**src/rtl/lzc_stream.sv**
```systemverilog
// Streaming leading/trailing zero/one counter over multi-word packets, 2-stage pipeline.
// Define LZC_STREAM_SAT_EN to saturate the count (and report out_sat_o) instead of wrapping.
module lzc_stream #(
    parameter int N     = 8,
    parameter int GRP   = 4,
    parameter int CNT_W = 8
) (
    input  logic             clk_i,
    input  logic             rst_ni,
    input  logic             in_valid_i,
    output logic             in_ready_o,
    input  logic [N-1:0]     in_data_i,
    input  logic [1:0]       in_mode_i,
    input  logic             in_last_i,
    output logic             out_valid_o,
    input  logic             out_ready_i,
    output logic [CNT_W-1:0] out_count_o,
    output logic             out_hit_o,
    output logic             out_sat_o
);
    localparam int WC_W = $clog2(N + 1);
    localparam int NG   = N / GRP;
    localparam int GC_W = $clog2(GRP + 1);
    localparam int SW   = CNT_W + 1;

    logic             first_q, first_d;
    logic [1:0]       mode_q, mode_d, mode_eff;
    logic             accept;
    logic [N-1:0]     scan_w;
    logic [NG-1:0]    gz;
    logic [NG-1:0][GC_W-1:0] gc;
    logic [WC_W-1:0]  wc;

    logic             s1_vld_q, s1_wh_q, s1_first_q, s1_last_q;
    logic [WC_W-1:0]  s1_wc_q;
    logic             s1_adv;

    logic [CNT_W-1:0] acc_q, acc_d, acc_nx, base_acc;
    logic             ph_q, ph_d, ph_nx, base_ph;
    logic             sat_q, sat_d, sat_nx, base_sat;
    logic [SW-1:0]    sum;

    logic             ovld_q, ohit_q, osat_q;
    logic [CNT_W-1:0] ocnt_q;

    assign accept   = in_valid_i && in_ready_o;
    assign mode_eff = first_q ? in_mode_i : mode_q;
    assign first_d  = accept ? in_last_i : first_q;
    assign mode_d   = (accept && first_q) ? in_mode_i : mode_q;

    // Normalise every mode to "count leading zeros": reverse for trailing, invert for ones.
    always_comb begin
        for (int i = 0; i < N; i++)
            scan_w[i] = mode_eff[0] ? in_data_i[N-1-i] : in_data_i[i];
        if (mode_eff[1]) scan_w = ~scan_w;
    end

    for (genvar g = 0; g < NG; g++) begin : g_grp
        logic [GRP-1:0]  bits;
        logic [GC_W-1:0] cnt;
        assign bits = scan_w[N-1-g*GRP -: GRP];
        always_comb begin
            cnt = GC_W'(GRP);
            for (int i = 0; i < GRP; i++)
                if (bits[i]) cnt = GC_W'(GRP - 1 - i);
        end
        assign gz[g] = ~|bits;
        assign gc[g] = cnt;
    end

    // Group 0 is the MSB group; the lowest-index non-empty group wins.
    always_comb begin
        wc = WC_W'(N);
        for (int g = NG - 1; g >= 0; g--)
            if (!gz[g]) wc = WC_W'(g * GRP) + WC_W'(gc[g]);
    end

    // A last beat may only retire when the output register is free or draining.
    assign s1_adv     = s1_vld_q && (!s1_last_q || !ovld_q || out_ready_i);
    assign in_ready_o = !s1_vld_q || s1_adv;

    always_comb begin
        base_acc = s1_first_q ? '0 : acc_q;
        base_ph  = s1_first_q ? 1'b0 : ph_q;
        base_sat = s1_first_q ? 1'b0 : sat_q;
        acc_nx   = base_acc;
        ph_nx    = base_ph;
        sat_nx   = base_sat;
        sum      = SW'(base_acc) + SW'(s1_wc_q);
        if (!base_ph) begin
            ph_nx  = s1_wh_q;
            acc_nx = sum[CNT_W-1:0];
`ifdef LZC_STREAM_SAT_EN
            if (sum[CNT_W]) begin
                acc_nx = '1;
                sat_nx = 1'b1;
            end
`endif
        end
        acc_d = acc_q;
        ph_d  = ph_q;
        sat_d = sat_q;
        if (s1_adv) begin
            acc_d = s1_last_q ? '0   : acc_nx;
            ph_d  = s1_last_q ? 1'b0 : ph_nx;
            sat_d = s1_last_q ? 1'b0 : sat_nx;
        end
    end

    always_ff @(posedge clk_i or negedge rst_ni) begin
        if (!rst_ni) begin
            first_q    <= 1'b1;
            mode_q     <= '0;
            s1_vld_q   <= 1'b0;
            s1_wc_q    <= '0;
            s1_wh_q    <= 1'b0;
            s1_first_q <= 1'b0;
            s1_last_q  <= 1'b0;
            acc_q      <= '0;
            ph_q       <= 1'b0;
            sat_q      <= 1'b0;
            ovld_q     <= 1'b0;
            ocnt_q     <= '0;
            ohit_q     <= 1'b0;
            osat_q     <= 1'b0;
        end else begin
            first_q <= first_d;
            mode_q  <= mode_d;
            acc_q   <= acc_d;
            ph_q    <= ph_d;
            sat_q   <= sat_d;
            if (in_ready_o) s1_vld_q <= in_valid_i;
            if (accept) begin
                s1_wc_q    <= wc;
                s1_wh_q    <= (wc != WC_W'(N));
                s1_first_q <= first_q;
                s1_last_q  <= in_last_i;
            end
            if (s1_adv && s1_last_q) begin
                ovld_q <= 1'b1;
                ocnt_q <= acc_nx;
                ohit_q <= ph_nx;
                osat_q <= sat_nx;
            end else if (out_ready_i) begin
                ovld_q <= 1'b0;
            end
        end
    end

    assign out_valid_o = ovld_q;
    assign out_count_o = ocnt_q;
    assign out_hit_o   = ohit_q;
    assign out_sat_o   = osat_q;
endmodule

```
**config.mk**
```make
export PLATFORM = ihp-sg13g2
export DESIGN_NAME = lzc_stream
export DESIGN_NICKNAME = d
export VERILOG_FILES = /design/src/rtl/lzc_stream.sv
export SDC_FILE = /design/constraint.sdc
export NUM_CORES = 1
export LEC_CHECK = 0
export ABC_AREA = 1
export BUFFER_PORTS_ARGS = -buffer_cell sg13g2_buf_2
export CORE_MARGIN = 20
export CORE_UTILIZATION = 39
export DETAILED_ROUTE_END_ITERATION = 16
export HOLD_SLACK_MARGIN = 0.1
export SLEW_MARGIN = 20
export SYNTH_ARGS = -nofsm -noshare
export SYNTH_HDL_FRONTEND = slang
export SYNTH_SLANG_ARGS = --single-unit
```
**constraint.sdc**
```tcl
create_clock -name clk_i -period 1.52 [get_ports clk_i]
set_clock_uncertainty 0.1 [all_clocks]
set_input_delay 0.456 -clock clk_i [delete_from_list [all_inputs] [get_ports clk_i]]
set_output_delay 0.456 -clock clk_i [all_outputs]
set_load 0.05 [all_outputs]
```
==> flow_metrics.py, run 1 <==
metrics = {
    "critical_path": {
        "cp_max_fo": 8,
        "criticalPathCategory": "in2reg",
        "endpoint_kind": "flip-flop",
        "slowest_delay_ns": 0.16,
        "cp_common_cell": "o21ai_1",
        "cp-start-kind": "input port",
        "critPathBufInv": 4,
        "reg2reg_setup_slack_ns": 0.11,
        "critPathSlowestCell": "buf_4",
        "crit_family": "simple AND/OR/NAND/NOR gates",
        "worstPathArrival_ns": 1.50,
        "worst_ep_required_time_ns": 1.53,
        "cp_cell_sequence": "buf_16 -> inv_8 -> o21ai_1 -> buf_4 -> buf_8 -> o21ai_1 -> xnor2_1 -> nand2_2 -> nor3_2 -> nor2b_2 -> a21o_1",
    },
    "job": {
        "maxCapViolations": 0,
    },
    "layout": {
        "postLayoutCoreUtil_pct": 50.4,
        "antenna_cells": 0,
        "area_growth_pct": 23.4,
        "seqCellArea_um2": 1570,
        "nNetsFinal": 298,
        "drive_above_1_share_pct": 24.9,
        "num-fill-cells": 473,
        "multi_input_area_um2": 1430,
    },
    "global_routing": {
        "antenna_found_initial": 0,
        "grt_pass1_wl_um": 8710,
        "first_global_vias": 1533,
        "grt_overflow": 0,
        "grt_max_degree": 9,
        "grtUsageTotal_pct": 4.61,
    },
    "sta": {
        "tightest_slew_ns": 0.209,
        "drv_fanout": 0,
        "clock.fmax_mhz": 670,
        "relSlewSlack_pct": 91.7,
        "rsz0062_at_grt": "yes",
        "hold_viol": 0,
        "period_needed_ns": 1.49,
        "layout_setup_ws_ns": 0.0286,
        "fin_crit_sh_pct": 98.1,
        "setup_viol": 0,
        "finalMaxSlewViolations": 0,
    },
    "yosys": {
        "synth_seq_area_share_pct": 48.9,
        "synth-compound-area-share_pct": 14.1,
        "yosys_register_bits": 32,
        "yosysWarnings": 1,
        "yosys_most_used_dff": "dfrbpq_1",
        "avgSynthCellArea_um2": 15.1,
        "synth_comb_area_leader": "simple AND/OR/NAND/NOR gates",
        "syn_nets": 227,
        "synthMuxAreaShare_pct": 4.53,
        "synthSimpleGateAreaFrac_pct": 19.6,
        "yosysUniqueCellTypes": 23,
        "synth_xor_area_share_pct": 4.53,
        "synth_area_um2": 3210,
        "synthCells": 212,
    },
    "clocking": {
        "cts_buffer_depth": 2,
        "clock_sinks": 32,
        "path_clk_slew_ns": 0.04,
        "postCtsHoldBufs": 0,
        "cts_tree": "done",
        "cts_root_buffer": "buf_4",
        "clk_latency_ns": 0.22,
        "cts_max_level": 3,
        "numCtsBuffers": 9,
    },
    "power_and_ir_drop": {
        "leakage_uw": 0.261,
        "ir_drop_uv": 4970,
        "p_per_area_nw_per_um2": 620,
        "total_power_uw": 2450,
    },
    "die": {
        "rows": 23,
        "nWellTaps": 0,
        "fp.dieArea_um2": 17100,
        "core_area_um2": 7850,
        "die_w_um": 131,
        "ios": 27,
        "die_h_um": 131,
        "initial_core_util_pct": 40.9,
    },
    "detailed_routing": {
        "vias": 1467,
        "avgRoutedWirePerCell_um": 19.4,
        "drtAntennaViolNets": 0,
        "routed_wl_um": 5460,
        "first_iter_violations": 50,
        "drc_errors": 0,
        "first_pass_iters": 4,
        "vias_per_cell": 5.22,
    },
    "placement": {
        "portBuffers": 26,
        "place_congestion": 0.493,
        "post-place-ws_ns": -0.191,
        "hpwlAfterDp_um": 4230,
    },
    "status": {
        "run_status": "finished, final reports clean",
    },
    "hold_path": {
        "hold_path.class": "reg2reg",
    },
}
==> power by group <==
group          switching, uW  internal, uW
sequential              53.6          1320
clock                    187           216
combinational            384           294
==> metrics by stage <==
stage                     hold WS, ns  TNS (ns)  area, um^2  instances
final                           0.175         0        3960        281
after floorplan                 0.149  -0.00413        3240        212
after global placement          0.163    -0.744        3680        269
after global routing            0.190   -0.0777        3960        281
after detailed placement        0.167    -0.909        3680        269
after CTS                       0.177         0        3810        278
==> synth_stat cells, types with 2 or more instances <==
master / instances / area (um^2)
a21o_1: 2 / 25.4
a21oi_1: 11 / 99.8
a22oi_1: 3 / 32.5
and2_1: 2 / 18.1
buf_4: 3 / 43.5
dfrbpq_1: 32 / 1570
inv_1: 33 / 180
mux2_1: 8 / 145
nand2_1: 34 / 247
nand2_2: 5 / 54.4
nand3_1: 9 / 81.6
nor2_1: 12 / 87.1
nor2_2: 2 / 21.8
nor2b_1: 7 / 63.5
nor3_1: 2 / 18.1
o21ai_1: 31 / 281
xnor2_1: 10 / 145
==> cells in the final DEF (no fill, tap or decap) <==
cell and count:
a21oi_1 10, buf_4 11, buf_8 3, inv_1 31
o21ai_1 31, nand2_1 29, nor2_1 11, nand2_2 10
inv_2 1, nor3_2 2, a22oi_1 3, nor2b_1 3
buf_1 30, nor3_1 1, xnor2_1 10, and2_1 2
nand2b_2 1, buf_16 1, nand3_1 9, a21oi_2 2
nor2_2 3, dfrbpq_2 1, dfrbpq_1 31, buf_2 28
mux2_1 8, a21o_1 2, inv_8 2, nor2b_2 5
==> flip-flops by register name, indices dropped and copies added, names as in the netlist, 2 cells and up <==
register,cells
out_count_o,8
s1_wc_q,4
acc_q,8
mode_q,2
==> worst paths after layout <==
check / start / end / depth (start not counted)
max in group asynchronous: rst_ni / out_count_o[2] / 2
min in group asynchronous: rst_ni / first_q / 1
worst min-delay path: sat_q / sat_q / 2
worst max-delay path: in_mode_i[0] / s1_wc_q[2] / 11
worst min register to register: sat_q / sat_q / 2
worst max register to register: first_q / s1_wc_q[2] / 10
==> metal layers <==
metal / part of all wire (%) / wire length (um) / track usage, % / vias to the layer above
Metal5: 0 / 0 / 0 / -
Metal4: 0.81 / 44 / 0 / 0
Metal3: 44 / 2390 / 7.62 / 14
Metal2: 55 / 3020 / 11.2 / 608
Metal1: - / - / - / 845
==> what timing repair did <==
action | 4_1_cts | 5_1_grt
pin swaps | 0 | 10
setup buffers | 0 | 3
cloned | 0 | 0
setup endpoints to repair | 1 | 10
gates resized for setup | 1 | 20
==> area by class of cell <==
cell class / count / share of cell area, %
Sequential cell: 32 / 39.7
Clock buffer: 9 / 3.30
Inverter: 34 / 5.36
Multi-Input combinational cell: 142 / 36.1
Timing Repair Buffer: 64 / 15.6
==> worst min-delay path, delay by kind of cell (launching register included) <==
kind                   cells  cell delay, ns
buffers and inverters      1            0.04
DFF                        1            0.17
AOI/OAI and AO/OA          1            0.03
==> cells by family after synthesis <==
kind of cell	after synthesis
AO/OA/AOI/OAI	48
XOR/XNOR	10
buffers and inverters	38
flip-flops	32
multiplexers	8
AND/OR/NAND/NOR	76
No activity file was read; power rests on OpenSTA's default activity.
==> run 2: changes to the inputs <==
--- a/config.mk
+++ b/config.mk
@@ -11,6 +11,7 @@
 export CORE_UTILIZATION = 39
 export DETAILED_ROUTE_END_ITERATION = 16
 export HOLD_SLACK_MARGIN = 0.1
+export REMOVE_ABC_BUFFERS = 1
 export SLEW_MARGIN = 20
 export SYNTH_ARGS = -nofsm -noshare
 export SYNTH_HDL_FRONTEND = slang
==> run 2 against run 1 <==
Utilization fell by 0.25 points; register-to-register slack got worse by 0.04 ns; sequential share of layout area rose by 0.20 points; critical path type is now in2out; critical endpoint is now in_ready_o.
==> flow_metrics.py, run 2 (synthesis results as in run 1) <==
metrics = {
    "clocking": {
        "numCtsBuffers": 9,
        "clk_latency_ns": 0.22,
        "cts_root_buffer": "buf_4",
        "path_clk_slew_ns": 0.04,
        "cts_max_level": 3,
        "cts_tree": "done",
        "postCtsHoldBufs": 0,
        "clock_sinks": 32,
        "cts_buffer_depth": 2,
    },
    "sta": {
        "rsz0062_at_grt": "yes",
        "setup_viol": 0,
        "relSlewSlack_pct": 89.9,
        "fin_crit_sh_pct": 97.2,
        "drv_fanout": 0,
        "period_needed_ns": 1.48,
        "hold_viol": 0,
        "tightest_slew_ns": 0.254,
        "finalMaxSlewViolations": 0,
        "fin_tns_setup_ns": 0,
        "clock.fmax_mhz": 677,
    },
    "die": {
        "die_h_um": 131,
        "initial_core_util_pct": 40.9,
        "nWellTaps": 0,
        "ios": 27,
        "fp.dieArea_um2": 17100,
        "rows": 23,
        "core_area_um2": 7850,
        "die_w_um": 131,
    },
    "placement": {
        "hpwlAfterDp_um": 4320,
        "place_congestion": 0.488,
        "portBuffers": 26,
    },
    "global_routing": {
        "grt_pass1_wl_um": 8930,
        "grtUsageTotal_pct": 4.61,
        "first_global_vias": 1528,
        "antenna_found_initial": 0,
        "grt_max_degree": 9,
        "grt_overflow": 0,
    },
    "critical_path": {
        "endpoint_kind": "output pin",
        "criticalPathCategory": "in2out",
        "worst_ep_required_time_ns": 0.96,
        "worstPathArrival_ns": 0.92,
        "cp-start-kind": "input port",
        "cp_max_fo": 2,
        "reg2reg_setup_slack_ns": 0.07,
        "reg2reg_depth": 12,
    },
    "layout": {
        "seqCellArea_um2": 1570,
        "multi_input_area_um2": 1430,
        "antenna_cells": 0,
        "num-fill-cells": 463,
        "final_cell_mix": "buf_1 (39), inv_1 (31), nand2_1 (31), o21ai_1 (31), dfrbpq_1 (31)",
        "nNetsFinal": 302,
        "area_growth_pct": 22.8,
        "final_common_cell": "buf_1",
        "drive_above_1_share_pct": 22.8,
    },
    "hold_path": {
        "hold_path.class": "reg2reg",
        "min_path_cells": 2,
    },
    "power_and_ir_drop": {
        "leakage_uw": 0.264,
        "total_power_uw": 2430,
        "ir_drop_uv": 4950,
        "p_per_area_nw_per_um2": 616,
    },
    "detailed_routing": {
        "drc_errors": 0,
        "first_pass_iters": 4,
        "vias": 1515,
        "routed_wl_um": 5560,
        "avgRoutedWirePerCell_um": 19.5,
        "vias_per_cell": 5.32,
        "first_iter_violations": 65,
        "drtAntennaViolNets": 0,
    },
    "status": {
        "run_status": "finished, final reports clean",
    },
    "job": {
        "maxCapViolations": 0,
    },
}
==> run 2: cell count changes in the layout (fill, tap and decap cells not counted), moves of 2 or more <==
| cell | before | now |
|---|---|---|
| a21oi_1 | 10 | 8 |
| a21oi_2 | 2 | 4 |
| buf_1 | 30 | 39 |
| buf_2 | 28 | 26 |
| buf_8 | 3 | 0 |
| nand2_1 | 29 | 31 |
| nand2_2 | 10 | 8 |
==> run 2: area by class of cell <==
| class | instances | area share, % |
|---|---|---|
| Clock buffer | 9 | 3.32 |
| Timing Repair Buffer | 68 | 15.1 |
| Inverter | 34 | 5.39 |
| Multi-Input combinational cell | 142 | 36.4 |
| Sequential cell | 32 | 39.9 |
==> run 2: layer usage <==
metal,wire (um),global-route usage (%),up-vias
Metal5,0,0,-
Metal4,123,0,0
Metal3,2180,7.07,17
Metal2,3260,12.0,642
Metal1,-,-,856
==> run 2: path summary, 6_finish.rpt <==
path                              from        endpoint
max                        out_ready_i      in_ready_o
min                              sat_q           sat_q
max reg2reg                 s1_first_q  out_count_o[5]
min reg2reg                      sat_q           sat_q
max in group asynchronous       rst_ni      s1_wc_q[3]
min in group asynchronous       rst_ni       out_hit_o
==> run 2: through the flow <==
stage                     hold slack [ns]  setup slack (ns)  util (%)  instances  instance area (um^2)
after floorplan                     0.149            -0.317         -        208                  3140
after global placement              0.170            -0.155      46.0        265                  3610
after detailed placement            0.172            -0.172      46.0        265                  3610
after CTS                           0.184            0.0225      47.7        274                  3740
after global routing                0.204           -0.0354      50.2        285                  3940
final                               0.179            0.0429      50.2        285                  3940
==> run 2: report_power, final <==
group / total (uW) / switching (uW) / internal, uW
Sequential: 1370 / 51.7 / 1320
Combinational: 652 / 382 / 270
Clock: 405 / 189 / 216
==> run 2: repair_timing <==
item | 4_1_cts | 5_1_grt
resized for setup | 1 | 21
hold endpoints to repair | 0 | 0
pin swaps | 0 | 11
cloned | 0 | 0
setup endpoints to repair | 1 | 12
setup buffers | 0 | 11
==> run 2: worst max-delay path, cell delays in order <==
cell and delay [ns]:
buf_2 0.07, nor3_2 0.10, inv_1 0.05, nor2_1 0.08, inv_1 0.06, buf_4 0.11
==> run 3: changes to the inputs <==
--- a/config.mk
+++ b/config.mk
@@ -7,10 +7,13 @@
 export LEC_CHECK = 0
 export ABC_AREA = 1
 export BUFFER_PORTS_ARGS = -buffer_cell sg13g2_buf_2
+export CELL_PAD_IN_SITES_DETAIL_PLACEMENT = 2
+export CELL_PAD_IN_SITES_GLOBAL_PLACEMENT = 2
 export CORE_MARGIN = 20
-export CORE_UTILIZATION = 39
+export CORE_UTILIZATION = 33
 export DETAILED_ROUTE_END_ITERATION = 16
 export HOLD_SLACK_MARGIN = 0.1
+export PLACE_DENSITY_LB_ADDON = 0.1
 export REMOVE_ABC_BUFFERS = 1
 export SLEW_MARGIN = 20
 export SYNTH_ARGS = -nofsm -noshare
==> run 3 against run 2 <==
The run now ends with setup timing unresolved; sequential share of layout area shrank 1.2 points; non-clock buffer count grew 12; design area grew 3.2%; sequential cell count is the same; global-route usage grew 0.83 points; worst hold slack gained 0.00056 ns; critical path depth grew 6; fmax shrank 4.8%.
==> flow_metrics.py, run 3 (synthesis results as in run 1) <==
metrics = {
    "clocking": {
        "postCtsHoldBufs": 0,
        "cts_root_buffer": "buf_4",
        "clk_latency_ns": 0.22,
        "cts_buffer_depth": 2,
        "numCtsBuffers": 9,
        "path_clk_slew_ns": 0.04,
        "cts_tree": "done",
        "clock_sinks": 32,
        "cts_max_level": 3,
    },
    "sta": {
        "fin_crit_sh_pct": 102,
        "rsz0062_at_grt": "yes",
        "finalMaxSlewViolations": 0,
        "setup_viol": 3,
        "clock.fmax_mhz": 644,
        "period_needed_ns": 1.55,
        "hold_viol": 0,
        "layout_setup_ws_ns": -0.0317,
        "whs_ns": 0.180,
        "drv_fanout": 0,
        "tightest_slew_ns": 0.237,
        "relSlewSlack_pct": 90.5,
    },
    "layout": {
        "final_common_cell": "buf_1",
        "drive_above_1_share_pct": 23.6,
        "final_cell_mix": "buf_1 (48), o21ai_1 (31), dfrbpq_1 (31), inv_1 (29), nand2_1 (29)",
        "finalInstanceArea_um2": 4060,
        "fin_cells": 297,
        "nNetsFinal": 314,
        "area_growth_pct": 26.7,
        "antenna_cells": 0,
    },
    "detailed_routing": {
        "first_pass_iters": 4,
        "first_iter_violations": 63,
        "drtAntennaViolNets": 0,
        "avgRoutedWirePerCell_um": 25.0,
        "vias_per_cell": 5.59,
        "drc_errors": 0,
        "routed_wl_um": 7420,
        "dr_wl_metal3_um": 2790,
        "vias": 1661,
        "wl_metal4_um": 194,
        "metal2Wirelength_um": 4430,
    },
    "status": {
        "run_status": "finished with violations",
        "violations": "setup timing",
    },
    "placement": {
        "place_congestion": 0.503,
        "portBuffers": 26,
        "dp_cells": 273,
        "hpwlAfterDp_um": 5770,
        "postPlaceCellArea_um2": 3680,
    },
    "critical_path": {
        "criticalPathCategory": "in2reg",
        "endpoint_kind": "flip-flop",
        "worstPathArrival_ns": 1.55,
        "crit_family": "simple AND/OR/NAND/NOR gates",
        "critPathSlowestCell": "buf_2",
        "slowest_delay_ns": 0.16,
        "cp_cell_sequence": "buf_16 -> inv_8 -> o21ai_1 -> buf_2 -> nor2_2 -> a21oi_2 -> xnor2_1 -> nand2b_1 -> nor3_2 -> buf_1 -> nand2_1 -> o21ai_1",
        "cp_common_cell": "o21ai_1",
        "critPathBufInv": 4,
        "cp-start-kind": "input port",
        "cp_max_fo": 6,
        "worst_ep_required_time_ns": 1.51,
    },
    "global_routing": {
        "grt_pass1_wl_um": 11500,
        "grtUsageTotal_pct": 5.44,
        "first_global_vias": 1775,
        "grt_max_degree": 9,
        "grt_overflow": 0,
        "antenna_found_initial": 0,
    },
    "job": {
        "maxCapViolations": 0,
    },
    "die": {
        "die_h_um": 139,
        "die_w_um": 139,
        "ios": 27,
        "fp.dieArea_um2": 19200,
        "rows": 25,
        "initial_core_util_pct": 34.5,
        "nWellTaps": 0,
        "core_area_um2": 9300,
    },
    "power_and_ir_drop": {
        "ir_drop_uv": 5580,
        "leakage_uw": 0.335,
        "p_per_area_nw_per_um2": 614,
    },
    "hold_path": {
        "hold_path.class": "reg2reg",
    },
}
## run 3: worst paths after layout
kind                       slack, ns             end         start  cells after the start
hold reg to reg                 0.18           sat_q         sat_q                      2
hold / removal                  0.18           sat_q         sat_q                      2
max in group asynchronous       0.64        acc_q[6]        rst_ni                      2
setup reg to reg                0.02      s1_wc_q[3]       first_q                     10
min in group asynchronous       0.37  out_count_o[0]        rst_ni                      1
setup / recovery               -0.03      s1_wc_q[3]  in_mode_i[0]                     12
## run 3: per-layer routing
layer   GRT usage, %  part of all wire (%)
Metal3          7.57                    38
Metal5             0                     0
Metal2          15.0                    60
Metal4         0.217                   2.6
## run 3: per-stage QoR
step	worst slack [ns]	power (uW)	setup TNS [ns]	util, %
final	-0.0317	2500	-0.0721	43.7
after global routing	-0.141	2630	-1.14	43.7
after CTS	-0.0242	2470	-0.0633	42.2
after detailed placement	-0.333	2030	-1.50	39.6
after global placement	-0.185	1990	-0.779	39.6
after floorplan	-0.317	1780	-1.34	-
## run 3: repair_timing
| item | 4_1_cts | 5_1_grt |
|---|---|---|
| pin swaps | 5 | 13 |
| setup buffers | 4 | 11 |
| gates resized for setup | 13 | 13 |
| endpoints found under the setup margin | 6 | 14 |
## run 3: cell type report
type | instances | area, um^2
fill | 657 | 5240
timing repair buffer | 80 | 719
clock buffer | 9 | 131
sequential | 32 | 1570
multi-input combinational | 142 | 1430
inverter | 34 | 216
## run 3: tightest hold or removal path, cell delays in order, from the launching register on
cell      delay (ns)
dfrbpq_1        0.17
inv_1           0.04
a21oi_1         0.03
## run 3: where the power goes
group	internal, uW	switching (uW)
logic	287	426
clock network	216	192
registers	1320	57.4
total	1820	675
